$ cat src/rtl/if_stage.sv
// Instruction-fetch stage: owns the PC, addresses the instruction memory and
// registers the fetched word into IF/ID. A misaligned redirect freezes the stage until reset.
module if_stage #(
    parameter int unsigned ADDR_W   = 6,
    parameter logic [31:0] RESET_PC = 32'h0000_0000
) (
    input  logic              clk,
    input  logic              rst_n,
    input  logic              stall,
    input  logic              flush,
    input  logic              branch_taken,
    input  logic [31:0]       branch_target,
    input  logic              jump,
    input  logic [25:0]       jump_index,
    output logic [ADDR_W-1:0] imem_addr,
    input  logic [31:0]       imem_instr,
    output logic [31:0]       pc,
    output logic [31:0]       if_id_instr,
    output logic [31:0]       if_id_pc4,
    output logic              if_id_valid,
    output logic              fault
);

    typedef enum logic [0:0] {StRun, StFault} state_e;

    state_e      state_q, state_d;
    logic [31:0] pc_q, pc_d;
    logic [31:0] if_id_instr_q, if_id_instr_d;
    logic [31:0] if_id_pc4_q, if_id_pc4_d;
    logic        if_id_valid_q, if_id_valid_d;
    logic        fault_q, fault_d;

    logic        redirect;
    logic [31:0] jump_target;
    logic [31:0] redirect_target;
    logic [31:0] pc_plus4;

    assign pc_plus4        = pc_q + 32'd4;
    // Jump region comes from the PC+4 of the J-type instruction now sitting in decode.
    assign jump_target     = {if_id_pc4_q[31:28], jump_index, 2'b00};
    assign redirect        = jump | branch_taken;
    assign redirect_target = jump ? jump_target : branch_target;

    always_comb begin
        state_d       = state_q;
        pc_d          = pc_q;
        if_id_instr_d = if_id_instr_q;
        if_id_pc4_d   = if_id_pc4_q;
        if_id_valid_d = if_id_valid_q;
        fault_d       = fault_q;

        unique case (state_q)
            StRun: begin
                if (redirect && (redirect_target[1:0] != 2'b00)) begin
                    state_d       = StFault;
                    fault_d       = 1'b1;
                    if_id_instr_d = 32'h0;
                    if_id_valid_d = 1'b0;
                end else if (redirect) begin
                    pc_d          = redirect_target;
                    if_id_instr_d = 32'h0;
                    if_id_valid_d = 1'b0;
                end else begin
                    if (!stall) begin
                        pc_d = pc_plus4;
                    end
                    if (flush) begin
                        if_id_instr_d = 32'h0;
                        if_id_valid_d = 1'b0;
                    end else if (!stall) begin
                        if_id_instr_d = imem_instr;
                        if_id_pc4_d   = pc_plus4;
                        if_id_valid_d = 1'b1;
                    end
                end
            end
            StFault: begin
                fault_d       = 1'b1;
                if_id_instr_d = 32'h0;
                if_id_valid_d = 1'b0;
            end
            default: begin
                state_d = StFault;
                fault_d = 1'b1;
            end
        endcase
    end

    always_ff @(posedge clk or negedge rst_n) begin
        if (!rst_n) begin
            state_q       <= StRun;
            pc_q          <= RESET_PC;
            if_id_instr_q <= 32'h0;
            if_id_pc4_q   <= 32'h0;
            if_id_valid_q <= 1'b0;
            fault_q       <= 1'b0;
        end else begin
            state_q       <= state_d;
            pc_q          <= pc_d;
            if_id_instr_q <= if_id_instr_d;
            if_id_pc4_q   <= if_id_pc4_d;
            if_id_valid_q <= if_id_valid_d;
            fault_q       <= fault_d;
        end
    end

    assign imem_addr   = pc_q[ADDR_W+1:2];
    assign pc          = pc_q;
    assign if_id_instr = if_id_instr_q;
    assign if_id_pc4   = if_id_pc4_q;
    assign if_id_valid = if_id_valid_q;
    assign fault       = fault_q;

endmodule

$ cat config.mk
export PLATFORM = ihp-sg13g2
export DESIGN_NAME = if_stage
export DESIGN_NICKNAME = d
export VERILOG_FILES = /design/src/rtl/if_stage.sv
export SDC_FILE = /design/constraint.sdc
export NUM_CORES = 1
export LEC_CHECK = 0
export BUFFER_PORTS_ARGS = -buffer_cell sg13g2_buf_2
export CAP_MARGIN = 20
export CORE_ASPECT_RATIO = 2
export CORE_MARGIN = 30
export CORE_UTILIZATION = 52
export CTS_CLUSTER_SIZE = 6
export DETAILED_ROUTE_END_ITERATION = 12
export GPL_ROUTABILITY_DRIVEN = 0
export PLACE_DENSITY = 0.84
export SLEW_MARGIN = 20
export SYNTH_ARGS = -nofsm -noshare
export SYNTH_HDL_FRONTEND = slang
export SYNTH_SLANG_ARGS = --single-unit
$ cat constraint.sdc
create_clock -name clk -period 2.1 [get_ports clk]
set_clock_uncertainty 0.2 [all_clocks]
set_input_delay 0.105 -clock clk [delete_from_list [all_inputs] [get_ports clk]]
set_output_delay 0.105 -clock clk [all_outputs]
set_load 0.02 [all_outputs]
==> results of run 1 <==
## area by class of cell
| cell class | instances | share of cell area [%] |
|---|---|---|
| Sequential cell | 99 | 34.3 |
| Multi-Input combinational cell | 437 | 30.2 |
| Timing Repair Buffer | 385 | 29.0 |
| Clock buffer | 17 | 5.29 |
| Inverter | 21 | 0.807 |
| Clock inverter | 13 | 0.500 |
## stage by stage
step                      std cells  total power (W)  cell area [sq um]
after CTS                       972          0.00602              14200
final                           972          0.00603              14200
after global routing            972          0.00623              14200
after floorplan                 623          0.00367               9770
after global placement          838          0.00411              11600
after detailed placement        838          0.00414              11600
## path summary, 6_finish.rpt
check | start | end | slack (ns)
max | stall | if_id_instr[9] | 0.07
min | branch_target[6] | pc[6] | 0.01
max reg2reg | pc[3] | pc[7] | 0.18
min reg2reg | if_id_pc4[11] | if_id_pc4[11] | 0.08
max in group asynchronous | rst_n | if_id_pc4[18] | 0.81
min in group asynchronous | rst_n | if_id_pc4[14] | 0.24
## power groups by stage
stage	Clock [W]	Combinational [W]	Sequential [W]
after floorplan	0	0.000549	0.00312
after global placement	0	0.00104	0.00306
after detailed placement	0	0.00107	0.00307
after CTS	0.00176	0.00121	0.00306
after global routing	0.00183	0.00131	0.00309
final	0.00174	0.00122	0.00306
## cells in the mapped netlist, types with 6 or more instances
cell type,number
xnor2_1,20
nor3_1,7
and4_1,7
nand2b_1,23
inv_1,21
nand2_1,58
nand4_1,15
nand3b_1,6
nor2b_1,34
buf_2,9
xor2_1,9
a22oi_1,22
a21oi_1,54
dfrbpq_1,99
nand3_1,11
and2_1,6
buf_1,55
o21ai_1,68
nor2_1,50
a21o_1,16
## sequential cells by signal, indices dropped and copies added (netlist names)
signal / flops
if_id_valid: 1
fault: 1
state_q: 1
pc: 32
if_id_instr: 32
if_id_pc4: 32
## per-layer routing
layer,routed length (um),vias to the layer above
Metal1,-,2901
Metal2,16200,2917
Metal3,13700,339
Metal4,2240,8
Metal5,26,-
## cells in the final DEF (no fill, tap or decap), drive strengths merged, types with 5 or more instances in the layout
| master | netlist | final |
|---|---|---|
| a221oi | 5 | 5 |
| a21oi | 54 | 54 |
| dfrbpq | 99 | 99 |
| o21ai | 68 | 68 |
| inv | 21 | 34 |
| nand3 | 11 | 11 |
| and2 | 6 | 6 |
| mux2 | 5 | 5 |
| nor3 | 9 | 9 |
| nand2b | 23 | 23 |
| a21o | 16 | 16 |
| nand3b | 6 | 6 |
| nor4 | 8 | 8 |
| and4 | 7 | 7 |
| a22oi | 22 | 22 |
| nor2b | 34 | 34 |
| nand2 | 58 | 58 |
| dlygate4sd3 | 0 | 104 |
| xor2 | 9 | 9 |
| nand4 | 15 | 15 |
| buf | 66 | 298 |
| nor2 | 50 | 50 |
| xnor2 | 20 | 20 |
## cell families (layout without fill, tap and decap cells)
family	count (synthesis)	count (layout)	synth area share, %
AOI/OAI and AO/OA	165	165	16.6
buffers and inverters	87	436	6.58
muxes	5	5	0.929
DFF	99	99	49.7
xor gates and xnor gates	29	29	4.31
and+or+nand+nor	238	238	21.9
## worst register-to-register path, stage delays in order, from the launching register on
cell and delay [ns]:
dfrbpq_1 0.30, nand4_1 0.15, buf_1 0.16, nor2_1 0.28, a21oi_1 0.15, nor3_1 0.11
dlygate4sd3_1 0.40, a21o_1 0.07
## repair_timing
item / in CTS / in global routing
gates resized for setup: 0 / 1
hold buffers: 104 / 0
endpoints found under the hold margin: 71 / 0
setup buffers: 0 / 0
setup endpoints to repair: 0 / 1
==> metrics.yaml, run 1 <==
outcome: "finished with violations"
failed_checks: "max-fanout violations"
dr_total_vias: 6165
nFillCells: 722
core_sq_um: 18600
grt_setup_unrepaired: "false"
viasPerCell: 6.34
path_cells: "dlygate4sd3_1 > buf_2 > buf_1 > buf_1 > buf_1 > buf_1 > buf_2 > nor2b_1 > a21oi_1 > nor2_1 > dlygate4sd3_1"
io_pins: 200
track_usage_pct: 10.7
start_util_pct: 52.5
crit_path_frequent_cell: "buf_1"
p_per_area_nw_per_um2: 426
path_buf_inv: 8
switchingPower_w: 0.00147
insertion_delay_ns: 0.30
grt_pass1_wl_mm: 46.2
cts_tree: "done"
regArea_sq_um: 4850
avgSynthCellArea_sq_um: 15.7
drc: 0
share_comb_of_total_power_pct: 20.3
metal4_usage_pct: 0.393
hpwl_mm: 23.5
drv_fanout: 1
antenna_found_initial: 0
netlist_area_sq_um: 9770
die_w_um: 157
cts.clk_slew.worst_paths_ns: 0.03
die_height_um: 254
p_sw_share_pct: 24.5
end_kind: "flop"
layout_setup_ws_ns: 0.0691
cpPeakStageDelay_ns: 0.39
tap_cells: 0
synth-seq-cells: 99
top_usage_layer: "Metal2"
pwr-share-clk_pct: 28.9
synth_top_area_share_pct: 49.7
hold_slack_ns: 0.0142
finalCritPeriodShare_pct: 96.7
critPathKind: "primary input to flop"
crit_cells: 11
cp-start-kind: "primary input"
drtAntennaViolNets: 0
cp_max_fo: 8
drtIter0Drc: 549
drive_gt1_share_pct: 22.9
worstMarginPinSlew_ns: 0.484
die_area_sq_um: 39800
wl_per_cell_um: 33.1
firstDrtPassIters: 5
area_delta_synth_final_pct: 45.0
wirelength_mm: 32.2
p_seq_share_pct: 50.8
clock-sinks: 99
clk_path_buf_depth: 2
setup_tns_ns: 0
synth_area_leaders: "dfrbpq_1 50%, o21ai_1 6.3%, a21oi_1 5.0%"
grt_util_metal2_pct: 28.3
yosysWarnings: 1
grt_max_degree: 17
peakVddDrop_uv: 4710
port_buffers: 199
syn_inst: 623
cts-root-buf: "buf_8"
relSlewSlack_pct: 80.7
multi_input_area_sq_um: 4270
finalSetupViolations: 0
final-hold-violation-count: 0
hold_path_depth: 4
rows: 51
cts_made_buffers: 17
final_nets: 1057
slew_violations: 0
r2r.worst_path.cells: 7
cp_top_family: "buffers and inverters"
worstPathRequired_ns: 2.08
yosysUniqueCellTypes: 30
synth_top_area_cell: "dfrbpq_1"
clock.fmax_ghz: 0.492
intPower_w: 0.00455
diodes: 0
place_ws_ns: 0.259
worst_ep_arrival_time_ns: 2.01
p_leak_nw: 413
hp-class: "primary input to flop"
yosysSeqAreaShare_pct: 49.7
globalRouteOverflowTotal: 0
syn-num-nets: 719
grt_use_metal3_pct: 15.4
h-tree-depth: 4
maxCapViolCount: 0
synth_ff_type: "dfrbpq_1"
crit_slowest_cell: "dlygate4sd3_1"
utilization_pct: 76.1
grt_pass1_vias: 5869
period_needed_ns: 2.03
Note: power is estimated with default switching activity, not from simulation.
==> inputs of run 2 (changes only) <==
--- a/config.mk
+++ b/config.mk
@@ -7,13 +7,15 @@
 export LEC_CHECK = 0
 export BUFFER_PORTS_ARGS = -buffer_cell sg13g2_buf_2
 export CAP_MARGIN = 20
+export CELL_PAD_IN_SITES_DETAIL_PLACEMENT = 2
+export CELL_PAD_IN_SITES_GLOBAL_PLACEMENT = 2
 export CORE_ASPECT_RATIO = 2
 export CORE_MARGIN = 30
-export CORE_UTILIZATION = 52
+export CORE_UTILIZATION = 32
 export CTS_CLUSTER_SIZE = 6
 export DETAILED_ROUTE_END_ITERATION = 12
 export GPL_ROUTABILITY_DRIVEN = 0
-export PLACE_DENSITY = 0.84
+export PLACE_DENSITY = 0.83
 export SLEW_MARGIN = 20
 export SYNTH_ARGS = -nofsm -noshare
 export SYNTH_HDL_FRONTEND = slang
==> run 2 against run 1 <==
The run still ends with max-fanout violations unresolved. Count of clock-buffer cells in the layout unchanged. Wire length grew 14%. Register-to-register slack got worse by 0.04 ns. Maximum frequency is 3.6% higher. Global-route usage fell by 2.0 points. Hold slack better by 0.015 ns. Clock power hardly changed. Non-clock buffer count increased by 1. Sequential power barely moved. Final cell count up 0.10%. Setup slack better by 0.070 ns. Flip-flop and latch count unchanged. Critical endpoint is now pc[23].
==> metrics.yaml, run 2 (synthesis gave the netlist of run 1 again) <==
drive_gt1_share_pct: 23.6  # was 22.9%
grt_pass1_wl_mm: 53.2  # was 46.2 mm
firstDrtPassIters: 4  # was 5
hpwl_mm: 27.1  # was 23.5 mm
final-hold-violation-count: 0  # unchanged
p_sw_share_pct: 25.2  # was 24.5%
worstMarginPinSlew_ns: 0.394  # was 0.484 ns
io_pins: 200  # unchanged
hold_slack_ns: 0.0294  # was 0.0142 ns
grt_util_metal2_pct: 23.2  # was 28.3%
worst_ep_arrival_time_ns: 1.93  # was 2.01 ns
cp_max_fo: 7  # was 8
drv_fanout: 1  # unchanged
path_cells: "and4_2 > nand4_1 > nor4_1 > buf_2 > a221oi_1 > dlygate4sd3_1 > o21ai_1"  # was dlygate4sd3_1 > buf_2 > buf_1 > buf_1 > buf_1 > buf_1 > buf_2 > nor2b_1 > a21oi_1 > nor2_1 > dlygate4sd3_1
place_inst: 838  # unchanged
die_area_sq_um: 56400  # was 39800 sq um
final_common_cell: "buf_2"  # unchanged
cts.clk_slew.worst_paths_ns: 0.03  # about the same
pwr-share-clk_pct: 29.0  # was 28.9%
hold_end: "pc[7]"  # was pc[6]
die_w_um: 184  # was 157 um
cts_made_buffers: 17  # unchanged
r2r.worst_path.cells: 7  # unchanged
failed_checks: "max-fanout violations"  # unchanged
maxCapViolCount: 0  # unchanged
viasPerCell: 6.24  # was 6.34
regArea_sq_um: 4850  # about the same
p_per_area_nw_per_um2: 430  # was 426 nW/um^2
cts-root-buf: "buf_8"  # unchanged
finalPower_w: 0.00609  # was 0.00603 W
globalRouteOverflowTotal: 0  # unchanged
track_usage_pct: 8.70  # was 10.7%
cp-start-kind: "flop"  # was primary input
wl_per_cell_um: 37.7  # was 33.1 um
finalCritPeriodShare_pct: 93.4  # was 96.7%
cts_tree: "done"  # unchanged
top_usage_layer: "Metal2"  # unchanged
postLayoutCellArea_sq_um: 14200  # about the same
clock.fmax_ghz: 0.510  # was 0.492 GHz
final_nets: 1058  # was 1057
intPower_w: 0.00456  # was 0.00455 W
core_sq_um: 30200  # was 18600 sq um
clock-sinks: 99  # unchanged
period_needed_ns: 1.96  # was 2.03 ns
layout_common_cells: "205 x buf_2, 102 x dlygate4sd3_1, 98 x dfrbpq_1"  # was 201 x buf_2, 104 x dlygate4sd3_1, 99 x dfrbpq_1
diodes: 0  # unchanged
cpPeakStageDelay_ns: 0.42  # was 0.39 ns
port_buffers: 199  # unchanged
tap_cells: 0  # unchanged
nFillCells: 1945  # was 722
reg2reg_slack_ns: 0.14  # was 0.18 ns
peakVddDrop_uv: 9070  # was 4710 uV
hold_path_depth: 5  # was 4
share_comb_of_total_power_pct: 20.5  # was 20.3%
switchingPower_w: 0.00154  # was 0.00147 W
multi_input_area_sq_um: 4280  # was 4270 sq um
grt_use_metal3_pct: 12.6  # was 15.4%
start_util_pct: 32.3  # was 52.5%
clk_path_buf_depth: 2  # unchanged
p_leak_nw: 1090  # was 413 nW
dr_total_vias: 6072  # was 6165
grt_max_degree: 17  # unchanged
final_cells: 973  # was 972
finalSetupViolations: 0  # unchanged
metal4_usage_pct: 0.165  # was 0.393%
grt_setup_unrepaired: "false"  # unchanged
drc: 0  # unchanged
worstSetupStartpoint: "pc[5]"  # was stall
antenna_found_initial: 0  # unchanged
setup_tns_ns: 0  # unchanged
drtAntennaViolNets: 0  # unchanged
worstPathRequired_ns: 2.07  # was 2.08 ns
p_seq_share_pct: 50.6  # was 50.8%
area_delta_synth_final_pct: 45.0  # about the same
grt_pass1_vias: 6397  # was 5869
die_height_um: 307  # was 254 um
end_kind: "flop"  # unchanged
slew_violations: 0  # unchanged
hp-class: "primary input to flop"  # unchanged
hold_start: "branch_target[7]"  # was branch_target[6]
rows: 65  # was 51
crit_slowest_cell: "dlygate4sd3_1"  # unchanged
drtIter0Drc: 306  # was 549
wirelength_mm: 36.7  # was 32.2 mm
insertion_delay_ns: 0.30  # about the same
h-tree-depth: 4  # unchanged
relSlewSlack_pct: 84.3  # was 80.7%
regToRegStartpoint: "pc[5]"  # was pc[3]
critPathKind: "flop to flop"  # was primary input to flop
placed_area_sq_um: 11600  # about the same
rr_endpoint: "pc[23]"  # was pc[7]
outcome: "finished with violations"  # unchanged
run 2: how the worst max path moves through the flow:
| stage | endpoint | slack (ns) | depth (start not counted) |
|---|---|---|---|
| 2_1_floorplan | pc[31] | 0.49 | 8 |
| 3_3_place_gp | pc[22] | 0.31 | 5 |
| 3_5_place_dp | pc[22] | 0.23 | 5 |
| 4_1_cts | pc[23] | 0.05 | 7 |
| 5_1_grt | pc[23] | 0.01 | 7 |
| 6_report | pc[23] | 0.14 | 7 |
run 2: worst max-delay path: cells and delay by family, from the launching register on:
family	cells	cell delay, ns
simple gates	3	0.62
buf+inv	2	0.58
flops	1	0.27
compound gates	2	0.17
run 2: layout make-up:
type / instances / share of cell area, %
clock inverter: 13 / 0.500
inverter: 21 / 0.807
multi-input combinational: 437 / 30.2
timing repair buffer: 386 / 28.9
clock buffer: 17 / 5.29
sequential: 99 / 34.3
run 2: what timing repair did:
action | 4_1_cts | 5_1_grt
hold buffers | 102 | 0
setup buffers | 0 | 3
hold endpoints to repair | 66 | 0
resized for setup | 0 | 4
setup endpoints to repair | 0 | 1
run 2: power by group through the flow:
| stage | combinational [W] | sequential, W | clock [W] |
|---|---|---|---|
| 5_1_grt | 0.00135 | 0.00311 | 0.00186 |
| 3_5_place_dp | 0.00109 | 0.00309 | 0 |
| 6_report | 0.00125 | 0.00308 | 0.00176 |
| 4_1_cts | 0.00123 | 0.00307 | 0.00178 |
| 2_1_floorplan | 0.000549 | 0.00312 | 0 |
| 3_3_place_gp | 0.00105 | 0.00307 | 0 |
run 2: stage by stage:
step                      util [%]  setup WS (ns)
after floorplan                  -          0.492
after global placement        38.6          0.309
after detailed placement      38.6          0.234
after CTS                     46.8         0.0513
after global routing          46.9         0.0132
final                         46.9          0.139
run 2: layer usage:
| layer | vias up | routed length (um) |
|---|---|---|
| Metal2 | 3021 | 20100 |
| Metal1 | 2892 | - |
| Metal4 | 0 | 1320 |
| Metal3 | 159 | 15300 |
| Metal5 | - | 0 |
==> inputs of run 3 (changes only) <==
--- a/config.mk
+++ b/config.mk
@@ -15,7 +15,7 @@
 export CTS_CLUSTER_SIZE = 6
 export DETAILED_ROUTE_END_ITERATION = 12
 export GPL_ROUTABILITY_DRIVEN = 0
-export PLACE_DENSITY = 0.83
+export PLACE_DENSITY_LB_ADDON = 0.2
 export SLEW_MARGIN = 20
 export SYNTH_ARGS = -nofsm -noshare
 export SYNTH_HDL_FRONTEND = slang
==> run 3 against run 2 <==
Largest power group unchanged. The flow still finishes with violations (max-fanout violations). Highest routed layer unchanged. Design area shrank 0.12%. Wire length down 6.3%. Critical path depth is 1 lower.
==> metrics.yaml, run 3 (synthesis gave the netlist of run 1 again) <==
h-tree-depth: 4  # unchanged
viasPerCell: 5.97  # was 6.24
switchingPower_w: 0.00150  # was 0.00154 W
area_delta_synth_final_pct: 44.9  # was 45.0%
crit_slowest_cell: "nor4_2"  # was dlygate4sd3_1
placed_area_sq_um: 11700  # was 11600 sq um
finalCritPeriodShare_pct: 94.1  # was 93.4%
hp-class: "primary input to async pin"  # was primary input to flop
maxCapViolCount: 0  # unchanged
peakVddDrop_uv: 10300  # was 9070 uV
globalRouteOverflowTotal: 0  # unchanged
share_comb_of_total_power_pct: 20.4  # was 20.5%
die_w_um: 184  # unchanged
firstDrtPassIters: 4  # unchanged
insertion_delay_ns: 0.30  # about the same
p_seq_share_pct: 50.6  # about the same
pwr-share-clk_pct: 29.0  # about the same
final-hold-violation-count: 0  # unchanged
cpPeakStageDelay_ns: 0.33  # was 0.42 ns
layout_common_cells: "203 x buf_2, 99 x dfrbpq_1, 97 x dlygate4sd3_1"  # was 205 x buf_2, 102 x dlygate4sd3_1, 98 x dfrbpq_1
core_sq_um: 30200  # unchanged
antenna_found_initial: 0  # unchanged
grt_pass1_wl_mm: 50.6  # was 53.2 mm
slew_violations: 0  # unchanged
critPathKind: "flop to flop"  # unchanged
die_area_sq_um: 56400  # unchanged
relSlewSlack_pct: 80.1  # was 84.3%
hold_slack_ns: 0.0203  # was 0.0294 ns
setup_tns_ns: 0  # unchanged
diodes: 0  # unchanged
outcome: "finished with violations"  # unchanged
worstMarginPinSlew_ns: 0.499  # was 0.394 ns
drv_fanout: 1  # unchanged
track_usage_pct: 8.19  # was 8.70%
drive_gt1_share_pct: 23.8  # was 23.6%
start_util_pct: 32.3  # unchanged
p_leak_nw: 1090  # about the same
grt_pass1_vias: 6308  # was 6397
cts.clk_slew.worst_paths_ns: 0.03  # about the same
failed_checks: "max-fanout violations"  # unchanged
worstPathRequired_ns: 2.08  # was 2.07 ns
wl_per_cell_um: 35.4  # was 37.7 um
drtAntennaViolNets: 0  # unchanged
wirelength_mm: 34.4  # was 36.7 mm
cp-start-kind: "flop"  # unchanged
crit_path_frequent_cell: "nand4_1"
p_sw_share_pct: 24.7  # was 25.2%
nFillCells: 1957  # was 1945
final_cells: 971  # was 973
finalSetupViolations: 0  # unchanged
final_common_cell: "buf_2"  # unchanged
rows: 65  # unchanged
clk_path_buf_depth: 2  # unchanged
hpwl_mm: 27.3  # was 27.1 mm
port_buffers: 199  # unchanged
grt_setup_unrepaired: "false"  # unchanged
period_needed_ns: 1.98  # was 1.96 ns
clock.fmax_ghz: 0.506  # was 0.510 GHz
drtIter0Drc: 249  # was 306
end_kind: "flop"  # unchanged
cp_max_fo: 8  # was 7
dr_total_vias: 5797  # was 6072
drc: 0  # unchanged
cts_tree: "done"  # unchanged
clock-sinks: 99  # unchanged
cts-root-buf: "buf_8"  # unchanged
utilization_pct: 46.9  # about the same
tap_cells: 0  # unchanged
worst_ep_arrival_time_ns: 1.95  # was 1.93 ns
cts_made_buffers: 17  # unchanged
io_pins: 200  # unchanged
postLayoutCellArea_sq_um: 14100  # was 14200 sq um
place_inst: 843  # was 838
final_nets: 1056  # was 1058
intPower_w: 0.00456  # about the same
die_height_um: 307  # unchanged
path_cells: "nand4_1 > buf_1 > nor4_2 > nand3_1 > or4_1 > nand4_1"  # was and4_2 > nand4_1 > nor4_1 > buf_2 > a221oi_1 > dlygate4sd3_1 > o21ai_1
grt_max_degree: 17  # unchanged
p_per_area_nw_per_um2: 428  # was 430 nW/um^2
[run 3: cell count changes in the layout (fill, tap and decap cells not counted), sizes merged]
| cell | delta |
|---|---|
| buf | +3 |
| dlygate4sd3 | -5 |
[run 3: worst max-delay path, delay by kind of cell, from the launching register on]
kind                   cells  cell delay, ns
buffers and inverters      1            0.20
and+or+nand+nor            5            1.18
DFF                        1            0.27
[run 3: per-layer routing]
| layer | track usage (%) | up-vias | routed length [um] |
|---|---|---|---|
| Metal4 | 0.157 | 0 | 661 |
| Metal3 | 12.5 | 94 | 14800 |
| Metal5 | 0 | - | 0 |
| Metal1 | - | 2894 | - |
| Metal2 | 21.1 | 2809 | 18900 |
[run 3: final timing paths]
| check | startpoint | endpoint | slack, ns | cells after the start |
|---|---|---|---|---|
| min in group clk | jump_index[5] | pc[7] | 0.05 | 4 |
| hold reg to reg | fault | fault | 0.08 | 1 |
| hold / removal | rst_n | if_id_instr[31] | 0.02 | 2 |
| setup reg to reg | pc[3] | pc[24] | 0.12 | 6 |
| max in group asynchronous | rst_n | if_id_pc4[13] | 1.28 | 3 |
| setup / recovery | pc[3] | pc[24] | 0.12 | 6 |
[run 3: final cells by class]
class / instances / area (sq um) / share of cell area [%]
flip-flops and latches: 99 / 4850 / 34.3
multi-input cells: 437 / 4280 / 30.2
repair buffers: 384 / 4080 / 28.9
clock buffers: 17 / 749 / 5.30
inverters: 21 / 114 / 0.808
clock inverters: 13 / 70.8 / 0.500
[run 3: timing repair]
action | 4_1_cts | 5_1_grt
resized for setup | 0 | 3
setup buffers | 0 | 1
hold endpoints to repair | 65 | 0
endpoints found under the setup margin | 0 | 3
hold buffers | 97 | 0
[run 3: stage by stage]
stage | worst slack (ns) | total power [W]
global placement | 0.284 | 0.00416
finish | 0.123 | 0.00606
CTS | 0.108 | 0.00610
global route | 0.0232 | 0.00630
detailed placement | 0.239 | 0.00420
floorplan | 0.492 | 0.00367
[run 3: power by group through the flow]
| stage | sequential [W] | clock, W | combinational [W] |
|---|---|---|---|
| CTS | 0.00306 | 0.00179 | 0.00125 |
| global placement | 0.00306 | 0 | 0.00109 |
| floorplan | 0.00312 | 0 | 0.000549 |
| finish | 0.00306 | 0.00176 | 0.00124 |
| detailed placement | 0.00308 | 0 | 0.00111 |
| global route | 0.00309 | 0.00185 | 0.00135 |
